<file path="src/rtl/cordic_pkg.sv">
// Shared constants, types and helpers for the CORDIC request path.
// Angles are signed Q3.13 radians; x is signed Q3.13 magnitude.
package cordic_pkg;

    localparam int ANGLE_W = 16;
    localparam int FUNC_W  = 4;
    localparam int REQ_W   = FUNC_W + ANGLE_W + 1;

    localparam logic signed [ANGLE_W-1:0] PI             = 16'sh6488;
    localparam logic signed [ANGLE_W-1:0] PI_2           = 16'sh3244;
    localparam logic        [ANGLE_W-1:0] X_INIT_DEFAULT = 16'h2000;

    localparam logic [FUNC_W-1:0] FUNC_SIN   = 4'b0001;
    localparam logic [FUNC_W-1:0] FUNC_COS   = 4'b0010;
    localparam logic [FUNC_W-1:0] FUNC_TAN   = 4'b0100;
    localparam logic [FUNC_W-1:0] FUNC_ANGLE = 4'b1000;

    typedef enum logic [1:0] {
        ST_IDLE  = 2'd0,
        ST_ISSUE = 2'd1,
        ST_WAIT  = 2'd2
    } state_t;

    typedef struct packed {
        logic [FUNC_W-1:0]  func;
        logic [ANGLE_W-1:0] z0;
        logic               neg;
    } req_entry_t;

    function automatic logic is_onehot(input logic [FUNC_W-1:0] f);
        return (f != '0) && ((f & (f - 1'b1)) == '0);
    endfunction

endpackage

</file>
<file path="src/rtl/cordic_req_fifo.sv">
// Small synchronous FIFO for folded CORDIC requests. Head is visible
// combinationally; push and pop in the same cycle are legal when full or empty.
module cordic_req_fifo
    import cordic_pkg::*;
#(
    parameter int DEPTH = 2,
    parameter int WIDTH = REQ_W
) (
    input  logic             clk,
    input  logic             rst,
    input  logic             push,
    input  logic [WIDTH-1:0] wr_data,
    input  logic             pop,
    output logic [WIDTH-1:0] rd_data,
    output logic             full,
    output logic             empty
);

    localparam int AW = $clog2(DEPTH);
    localparam logic [AW:0] FULL_COUNT = DEPTH[AW:0];

    logic [WIDTH-1:0] mem [DEPTH];
    logic [AW-1:0]    wr_ptr_reg;
    logic [AW-1:0]    rd_ptr_reg;
    logic [AW:0]      count_reg;
    logic [AW:0]      count_next;
    logic             bypass;
    logic             wr_en;
    logic             rd_en;

    assign empty = (count_reg == '0);
    assign full  = (count_reg == FULL_COUNT);

    // On an empty FIFO a simultaneous push/pop passes the word straight through.
    assign bypass  = empty && push && pop;
    assign wr_en   = push && !bypass && (!full || pop);
    assign rd_en   = pop && !empty;
    assign rd_data = empty ? wr_data : mem[rd_ptr_reg];

    always_comb begin
        count_next = count_reg;
        case ({wr_en, rd_en})
            2'b10:   count_next = count_reg + 1'b1;
            2'b01:   count_next = count_reg - 1'b1;
            default: count_next = count_reg;
        endcase
    end

    always_ff @(posedge clk) begin
        if (wr_en) begin
            mem[wr_ptr_reg] <= wr_data;
        end
    end

    always_ff @(posedge clk) begin
        if (rst) begin
            wr_ptr_reg <= '0;
            rd_ptr_reg <= '0;
            count_reg  <= '0;
        end else begin
            if (wr_en) begin
                wr_ptr_reg <= wr_ptr_reg + 1'b1;
            end
            if (rd_en) begin
                rd_ptr_reg <= rd_ptr_reg + 1'b1;
            end
            count_reg <= count_next;
        end
    end

endmodule

</file>
<file path="src/rtl/cordic_input_stage.sv">
// Request front end for the CORDIC core: validates, quadrant-folds, buffers
// and launches operations one at a time. Folding is enabled by QUAD_FOLD_EN.
module cordic_input_stage
    import cordic_pkg::*;
#(
    parameter int                 DEPTH  = 2,
    parameter logic [ANGLE_W-1:0] X_INIT = X_INIT_DEFAULT
) (
    input  logic               clk,
    input  logic               rst,
    input  logic               req_valid,
    output logic               req_ready,
    input  logic [FUNC_W-1:0]  req_func,
    input  logic [ANGLE_W-1:0] req_angle,
    output logic               core_start,
    output logic [ANGLE_W-1:0] core_x0,
    output logic [ANGLE_W-1:0] core_y0,
    output logic [ANGLE_W-1:0] core_z0,
    output logic [FUNC_W-1:0]  core_func,
    output logic               core_neg,
    input  logic               core_done,
    output logic               busy,
    output logic               err_illegal
);

`ifdef QUAD_FOLD_EN
    localparam logic signed [ANGLE_W-1:0] RANGE_LIMIT = PI;
`else
    localparam logic signed [ANGLE_W-1:0] RANGE_LIMIT = PI_2;
`endif

    state_t             state_reg;
    state_t             state_next;
    logic               accept;
    logic               legal;
    logic               push;
    logic               fifo_pop;
    logic               fifo_full;
    logic               fifo_empty;
    logic               load_outputs;
    logic signed [ANGLE_W-1:0] angle_s;
    logic [ANGLE_W-1:0] fold_z0;
    logic               fold_neg;
    req_entry_t         wr_entry;
    req_entry_t         head;
    logic [REQ_W-1:0]   head_bits;

    logic [ANGLE_W-1:0] x0_reg;
    logic [ANGLE_W-1:0] y0_reg;
    logic [ANGLE_W-1:0] z0_reg;
    logic [FUNC_W-1:0]  func_reg;
    logic               neg_reg;
    logic               err_reg;

    assign angle_s   = req_angle;
    assign req_ready = !fifo_full;
    assign accept    = req_valid && req_ready;
    assign legal     = is_onehot(req_func)
                    && (angle_s <= RANGE_LIMIT)
                    && (angle_s >= -RANGE_LIMIT);
    assign push      = accept && legal;

`ifdef QUAD_FOLD_EN
    // Angles beyond +/-pi/2 are rotated by pi; the core result is negated later.
    always_comb begin
        fold_z0  = req_angle;
        fold_neg = 1'b0;
        if (angle_s > PI_2) begin
            fold_z0  = angle_s - PI;
            fold_neg = 1'b1;
        end else if (angle_s < -PI_2) begin
            fold_z0  = angle_s + PI;
            fold_neg = 1'b1;
        end
    end
`else
    assign fold_z0  = req_angle;
    assign fold_neg = 1'b0;
`endif

    assign wr_entry = '{func: req_func, z0: fold_z0, neg: fold_neg};
    assign head     = req_entry_t'(head_bits);

    cordic_req_fifo #(
        .DEPTH (DEPTH),
        .WIDTH (REQ_W)
    ) u_fifo (
        .clk     (clk),
        .rst     (rst),
        .push    (push),
        .wr_data (wr_entry),
        .pop     (fifo_pop),
        .rd_data (head_bits),
        .full    (fifo_full),
        .empty   (fifo_empty)
    );

    always_ff @(posedge clk) begin
        if (rst) begin
            state_reg <= ST_IDLE;
        end else begin
            state_reg <= state_next;
        end
    end

    // Operand registers load on entry to ISSUE so they are valid with core_start.
    always_comb begin
        state_next   = state_reg;
        fifo_pop     = 1'b0;
        load_outputs = 1'b0;
        case (state_reg)
            ST_IDLE: begin
                if (!fifo_empty) begin
                    state_next   = ST_ISSUE;
                    load_outputs = 1'b1;
                end
            end
            ST_ISSUE: begin
                state_next = ST_WAIT;
                fifo_pop   = 1'b1;
            end
            ST_WAIT: begin
                if (core_done) begin
                    state_next = ST_IDLE;
                end
            end
            default: state_next = ST_IDLE;
        endcase
    end

    always_ff @(posedge clk) begin
        if (rst) begin
            x0_reg   <= '0;
            y0_reg   <= '0;
            z0_reg   <= '0;
            func_reg <= '0;
            neg_reg  <= 1'b0;
            err_reg  <= 1'b0;
        end else begin
            err_reg <= accept && !legal;
            if (load_outputs) begin
                x0_reg   <= X_INIT;
                y0_reg   <= '0;
                z0_reg   <= head.z0;
                func_reg <= head.func;
                neg_reg  <= head.neg;
            end
        end
    end

    assign core_start  = (state_reg == ST_ISSUE);
    assign core_x0     = x0_reg;
    assign core_y0     = y0_reg;
    assign core_z0     = z0_reg;
    assign core_func   = func_reg;
    assign core_neg    = neg_reg;
    assign busy        = (state_reg != ST_IDLE) || !fifo_empty;
    assign err_illegal = err_reg;

endmodule

</file>
<file path="config.mk">
export PLATFORM = ihp-sg13g2
export DESIGN_NAME = cordic_input_stage
export DESIGN_NICKNAME = d
export VERILOG_FILES = /design/src/rtl/cordic_pkg.sv /design/src/rtl/cordic_req_fifo.sv /design/src/rtl/cordic_input_stage.sv
export SDC_FILE = /design/constraint.sdc
export NUM_CORES = 1
export LEC_CHECK = 0
export BUFFER_PORTS_ARGS = -buffer_cell sg13g2_buf_4
export CAP_MARGIN = 20
export CORE_ASPECT_RATIO = 0.9
export CORE_MARGIN = 24
export CORE_UTILIZATION = 50
export DETAILED_ROUTE_END_ITERATION = 7
export MAX_ROUTING_LAYER = Metal4
export PLACE_DENSITY = 0.76
export SYNTH_ARGS = -nofsm -noshare
export SYNTH_HDL_FRONTEND = slang
export SYNTH_SLANG_ARGS = --single-unit
</file>
<file path="constraint.sdc">
create_clock -name clk -period 1.8 [get_ports clk]
set_input_delay 0.27 -clock clk [delete_from_list [all_inputs] [get_ports clk]]
set_output_delay 0.27 -clock clk [all_outputs]
set_load 0.05 [all_outputs]
</file>
==> key figures, run 1 <==
Synthesis
  – Cell count after synthesis: 338
  – FF+latch count, synth: 68
  – Post-Syn Area per Cell: 18.1 um^2
  – Post-synthesis sequential area ratio: a little over half
  – Netlist cell types: 31
  – Synth Flop Type: dfrbpq_1
  – Mapped Area: approximately 6000 um^2
  – Synthesis Warnings: 1

Worst setup path
  – Buf/Inv on CP: 1
  – Critical Path, Cell by Cell: nor2b_2, nand2b_1, a221oi_1, a22oi_1, buf_1, mux2_1
  – Worst path slowest cell: a22oi_1
  – Flop2flop setup slack: between 200 and 300 ps
  – RR Endpoint: u_fifo.mem[1][2]
  – CP Capture Type: register
  – Critical path class: reg -> reg
  – Crit Path Max Fanout: 8
  – Data arrival time of the critical path: between 1500 and 2000 ps
  – CP Data Required Time: 2010 ps
  – Reg2Reg Depth: 6
  – Kind of cell adding the most delay to the critical path: simple AND/OR/NAND/NOR gates
  – Worst path max stage delay: 240 ps
  – Worst setup SP type: register
  – Worst r2r src: state_reg[0]

Detailed routing
  – Pre-antenna DRT Iters: 4
  – Detailed Route WL: 11300 um
  – Vias: 2488
  – DR vias/cell: 5.13
  – # DRC: 0
  – Drt wl/cell: 23.4 um
  – ANT nets after route: 0
  – Iteration-0 DRC Markers: between 100 and 150

Layout
  – Max reg flops: 40
  – Filler cell count: between 500 and 600
  – Nets@finish: 499
  – Reg area: 3330 um^2
  – Synth-to-Final Area Change: 25.7%
  – Share of cells above drive strength 1: 15.5%
  – Area occupied by multi-input gates: 2280 um^2
  – Largest reg by FF count: u_fifo.mem
  – N_diodes: 0

Power
  – Power per cell area: 536 nW/um^2
  – Leak pwr: 309 nW
  – Max VDD drop: 8490 uV
  – Pwr Total: 4.12 mW

CTS
  – Clock Latency Late Sink: 330 ps
  – Hold-fix buffers, CTS: 0
  – Max Root-Sink Buffers: 2
  – CTS H-tree depth: 4
  – Clock root cell: buf_4
  – Setup Buffers After CTS: 0
  – CTS tree: done
  – Num CTS Buffers: 17
  – Clock sink total: 68
  – Clock Pin Slew Worst Setup and Hold Paths: around 30 ps
  – Post-CTS sizing: 0

Worst hold path
  – Class of the tightest hold or removal check: in -> reg
  – Hold path startpoint: rst
  – Hold path cells: 2
  – Hold Path End: core_x0[13]

Outcome
  – Run status: finished with violations
  – Failing checks: max-fanout violations

Place
  – DP HPWL: 9270 um
  – Dpl ws: just under 90 ps
  – Final GP Congestion: 0.585
  – IO Port Bufs: 48

Die
  – Row count: 27
  – Tap cell count: 0
  – Starting Density: 51.5%
  – Die Area: roughly 25000 um^2
  – Core area: approximately 12000 um^2
  – DIE HEIGHT: about 150 um
  – Die X: 165 um
  – # IOs: 81

Timing
  – Post-route setup slack: about 280 ps
  – Fmax: 660 MHz
  – Final hold slack: 86.5 ps
  – Max-fanout violation count: 1
  – Worst slew pin tran: between 300 and 400 ps
  – Setup tns final: 0 ps
  – Crit path time final: 1520 ps
  – Clock skew: 5.35 ps
  – Fin. Hold Viols: 0
  – RSZ-0062 raised after global routing: false
  – Tcrit/Tclk final: 84.2%
  – Max-slew violations: 0
  – Final setup fails: 0
  – Slew margin rel.: 84.6%

Global routing
  – Global route total overflow: 0
  – Initial antenna violation count: 0
  – Largest net degree at the start of global routing: 17
  – First-pass GRT wire length: 17600 um
  – Vias in the first global route: 2617
  – Tot GR Track Use: about 8.7%

Job
  – Maxcap violations: 0
cell usage in the layout, fill, tap and decap left out:
master    count
mux2_1       38
and3_1        1
tielo        32
buf_1        17
and4_1        3
a21o_1        4
nand2_1       8
a21oi_1      46
xor2_1        2
a221oi_1      7
nor2_2        1
or3_1         1
nand2_2       1
o21ai_1       9
nor2b_2       1
inv_1        17
a21oi_2       1
nor2b_1      24
buf_4        49
nor2_1       50
dfrbpq_1     68
xnor2_1       1
nand4_1       1
buf_8        16
buf_2         6
or4_1         1
tiehi        68
nand2b_1      2
a22oi_1       3
and2_1        4
nor3_1        3
power breakdown:
part / total [mW] / internal, mW / switching (mW)
combinational: 0.569 / 0.261 / 0.308
clock: 1.11 / 0.688 / 0.425
sequential: 2.44 / 2.36 / 0.0806
worst max path at each step:
stage | from | endpoint | cells after the start
floorplan | state_reg[0] | u_fifo.mem[1][0] | 7
global placement | req_func[1] | u_fifo.mem[0][12] | 8
detailed placement | req_func[1] | u_fifo.mem[1][2] | 7
CTS | state_reg[0] | u_fifo.mem[1][2] | 6
global route | state_reg[0] | u_fifo.mem[1][4] | 6
finish | state_reg[0] | u_fifo.mem[1][2] | 6
layer usage:
metal | wire [um] | track usage [%] | part of all wire [%]
Metal2 | 6380 | 15.9 | 56
Metal4 | 157 | 0 | 1.4
Metal5 | 0 | - | 0
Metal3 | 4800 | 9.90 | 42
synthesized netlist by cell type, drive strengths merged (2+ instances only):
library cell	instances	area, um^2
nor3	3	27.2
mux2	38	689
a22oi	3	32.5
and4	3	43.5
a21o	4	50.8
dfrbpq	68	3330
inv	5	27.2
nand2	9	68.9
nor2	51	374
nor2b	25	230
and2	4	36.3
a221oi	7	102
a21oi	47	432
buf	51	472
o21ai	9	81.6
nand2b	2	18.1
xor2	2	29.0
final cells by class:
type / instances / area share [%]
clock buffers: 17 / 5.09
clock inverters: 12 / 0.849
inverters: 5 / 0.354
multi-input cells: 212 / 29.6
flip-flops and latches: 68 / 43.3
tie cells: 100 / 9.43
repair buffers: 71 / 11.4
cells by family (layout without fill, tap and decap cells):
kind of cell | count (synthesis) | count (layout) | share of synthesized area [%]
xor+xnor | 3 | 3 | 0.711
other cells | 2 | 100 | 0.237
compound gates | 70 | 70 | 11.4
mux | 38 | 38 | 11.3
buf+inv | 56 | 105 | 8.15
flops | 68 | 68 | 54.4
simple gates | 101 | 101 | 13.9
per-stage QoR:
stage	std cells	cell area, um^2	utilization, %
floorplan	436	6840	-
global route	485	7700	64.7
CTS	485	7700	64.7
global placement	456	7240	60.8
finish	485	7700	64.7
detailed placement	456	7240	60.8
worst reg2reg max path: cells and delay by family (launching register included):
kind | cells | stage delay [ps]
buffers and inverters | 1 | 210
muxes | 1 | 190
AOI/OAI and AO/OA | 2 | 390
DFF | 1 | 200
and+or+nand+nor | 2 | 410
Power figures use the tool's default switching activity.
==> run 2, diff against run 1 <==
--- a/config.mk
+++ b/config.mk
@@ -5,6 +5,7 @@
 export SDC_FILE = /design/constraint.sdc
 export NUM_CORES = 1
 export LEC_CHECK = 0
+export ABC_AREA = 1
 export BUFFER_PORTS_ARGS = -buffer_cell sg13g2_buf_4
 export CAP_MARGIN = 20
 export CORE_ASPECT_RATIO = 0.9
==> constraint.sdc (replaced) <==
create_clock -name clk -period 1.5 [get_ports clk]
set_input_delay 0.225 -clock clk [delete_from_list [all_inputs] [get_ports clk]]
set_output_delay 0.225 -clock clk [all_outputs]
set_load 0.05 [all_outputs]
==> key figures, run 2 <==
Timing
  – Worst slew pin tran: 192 ps (-194 ps)
  – Fmax: 731 MHz (+11%)
  – RSZ-0062 raised after global routing: false
  – Clock skew: 4.76 ps (-0.593 ps)
  – Setup tns final: 0 ps (unchanged)
  – Tcrit/Tclk final: 91.2% (+7.0 points)
  – Final setup fails: 0 (unchanged)
  – Slew margin rel.: 92.3% (+7.8 points)
  – Crit path time final: 1370 ps (-147 ps)
  – Max-slew violations: 0 (unchanged)
  – Fin. Hold Viols: 0 (unchanged)
  – Max-fanout violation count: 1 (unchanged)
  – Post-route setup slack: 132 ps (-153 ps)

Detailed routing
  – Metal2 WL: 6160 um (-3.4%)
  – Wire length on Metal3: 5210 um (+8.6%)
  – Vias: 2782 (+12%)
  – DR WL Metal4: 207 um (+32%)
  – Drt wl/cell: 20.2 um (-14%)
  – DR vias/cell: 4.85 (-5.5%)
  – # DRC: 0 (unchanged)
  – Detailed Route WL: 11600 um (+2.2%)
  – Pre-antenna DRT Iters: 4 (unchanged)
  – Iteration-0 DRC Markers: 145 (+19%)
  – ANT nets after route: 0 (unchanged)

Global routing
  – Vias in the first global route: 2963 (+13%)
  – Global route total overflow: 0 (unchanged)
  – Largest net degree at the start of global routing: 17 (unchanged)
  – First-pass GRT wire length: 18400 um (+4.8%)
  – Initial antenna violation count: 0 (unchanged)
  – Tot GR Track Use: 9.06% (+0.35 points)

Place
  – Dpl ws: -21.3 ps (-108 ps)
  – Final GP Congestion: 0.614 (+4.9%)
  – IO Port Bufs: 48 (unchanged)
  – DP HPWL: 9350 um (+0.82%)

Synthesis
  – Synth Flop Type: dfrbpq_1
  – Synth top area cells: dfrbpq_1, o21ai_1, nand2_1
  – Count leader, synth: o21ai_1
  – Area leader, netlist: dfrbpq_1
  – FF+latch count, synth: 68 (unchanged)
  – Top post-synthesis cells by count: o21ai_1, nand2_1, inv_1, dfrbpq_1, buf_1
  – Netlist cell types: 25 (-19%)
  – Mapped Area: 6110 um^2 (-0.24%)
  – Cell count after synthesis: 416 (+23%)
  – Synthesis Warnings: 1 (unchanged)
  – Post-Syn Area per Cell: 14.7 um^2 (-19%)
  – Post-synthesis sequential area ratio: 54.5% (+0.13 points)
  – Synth top area share: 54.5% (+0.13 points)

Power
  – Max VDD drop: 6820 uV (-20%)
  – Leak pwr: 293 nW (-5.5%)
  – Power per cell area: 612 nW/um^2 (+14%)

Worst setup path
  – Worst path max stage delay: 190 ps (-50 ps)
  – Data arrival time of the critical path: 1560 ps (-160 ps)
  – CP Data Required Time: 1690 ps (-320 ps)
  – CP Capture Type: register
  – Crit Path Max Fanout: 7 (-1)
  – Critical Path, Cell by Cell: inv_1, nor2_1, inv_1, nor2_1, a21oi_2, nand2_2, nor2b_1, buf_8, buf_1, o21ai_1
  – Worst setup SP type: register
  – Critical path class: reg -> reg
  – Worst path slowest cell: dfrbpq_1

Layout
  – N_diodes: 0 (unchanged)
  – Max reg flops: 40 (unchanged)
  – Largest reg by FF count: u_fifo.mem
  – Share of cells above drive strength 1: 14.5% (-1.0 points)
  – Most frequent cells in the layout: inv_1, o21ai_1, nand2_1
  – Filler cell count: 627 (+5.7%)
  – Most common cell after layout, fill and taps aside: inv_1
  – Nets@finish: 588 (+18%)
  – Synth-to-Final Area Change: 28.3%

CTS
  – Max Root-Sink Buffers: 2 (unchanged)
  – CTS tree: done
  – Clock root cell: buf_4
  – Hold-fix buffers, CTS: 0 (unchanged)
  – Clock Pin Slew Worst Setup and Hold Paths: 30 ps (about the same)
  – Clock Latency Late Sink: 330 ps (about the same)
  – Num CTS Buffers: 17 (unchanged)
  – Clock sink total: 68 (unchanged)
  – CTS H-tree depth: 4 (unchanged)

Die
  – Starting Density: 51.5% (+0.090 points)
  – Core area: 11900 um^2 (-0.41%)
  – # IOs: 81 (unchanged)
  – Row count: 27 (unchanged)
  – DIE HEIGHT: 153 um (about the same)
  – Die Area: 25200 um^2 (-0.17%)
  – Die X: 165 um (about the same)
  – Tap cell count: 0 (unchanged)

Job
  – Maxcap violations: 0 (unchanged)

Outcome
  – Failing checks: max-fanout violations
  – Run status: finished with violations

Worst hold path
  – Class of the tightest hold or removal check: in -> reg
[run 2: cell types whose count changed in the layout (fill, tap and decap cells not counted), sizes merged, moves of 3 or more]
cell | previous run | this run
a21o | 4 | 1
a21oi | 47 | 28
inv | 17 | 85
and4 | 3 | 0
and2 | 4 | 0
nor2b | 25 | 2
mux2 | 38 | 0
o21ai | 9 | 82
buf | 88 | 101
a221oi | 7 | 0
nand2 | 9 | 83
nor2 | 51 | 13
[run 2: stage by stage]
| stage | cell area (um^2) | power, mW | hold WS [ps] | util [%] | instances |
|---|---|---|---|---|---|
| detailed placement | 7380 | 3.46 | 281 | 62.2 | 545 |
| CTS | 7830 | 4.81 | 36.7 | 66.1 | 574 |
| finish | 7840 | 4.80 | 51.2 | 66.1 | 574 |
| global route | 7840 | 4.99 | 27.0 | 66.1 | 574 |
| global placement | 7380 | 3.45 | 280 | 62.2 | 545 |
| floorplan | 6820 | 3.28 | 276 | - | 514 |
[run 2: repair_timing]
item	in CTS	in global routing
endpoints found under the setup margin	0	3
setup buffers	0	0
gates resized for setup	0	1
[run 2: final timing paths]
path	cells after the start	start	end	slack, ps
setup / recovery	10	state_reg[0]	u_fifo.mem[1][10]	130
hold / removal	2	rst	state_reg[1]	50
setup reg to reg	10	state_reg[0]	u_fifo.mem[1][10]	130
hold reg to reg	2	core_func[0]	core_func[0]	290
[run 2: cell families after synthesis]
kind of cell    after synthesis  share of synthesized area [%]
buf+inv                     126                           14.6
other cells                   2                          0.238
compound gates              112                           16.8
simple gates                106                           13.4
flops                        68                           54.5
xor+xnor                      2                          0.475
[run 2: area by class of cell]
cell class / count / area (um^2) / share of cell area, %
clock buffers: 17 / 392 / 5.00
clock inverters: 12 / 65.3 / 0.833
inverters: 73 / 399 / 5.09
multi-input cells: 220 / 1880 / 24.0
flip-flops and latches: 68 / 3330 / 42.5
tie cells: 100 / 726 / 9.26
repair buffers: 84 / 1050 / 13.4
[run 2: per-layer routing]
layer	track usage [%]	share of wire (%)	up-vias
Metal1	-	-	1527
Metal2	16.1	53	1205
Metal3	10.6	45	50
Metal4	0	1.8	0
Metal5	-	0	-
[run 2: critical path: cells and delay by family (launching register included)]
family                 cells  cell delay, ps
buffers and inverters      4             340
AOI/OAI and AO/OA          2             270
DFF                        1             190
and+or+nand+nor            4             440
[run 2: power breakdown]
| part | internal, mW | switching [mW] |
|---|---|---|
| combinational | 0.212 | 0.405 |
| clock | 0.827 | 0.515 |
| sequential | 2.78 | 0.0587 |
| total | 3.82 | 0.979 |
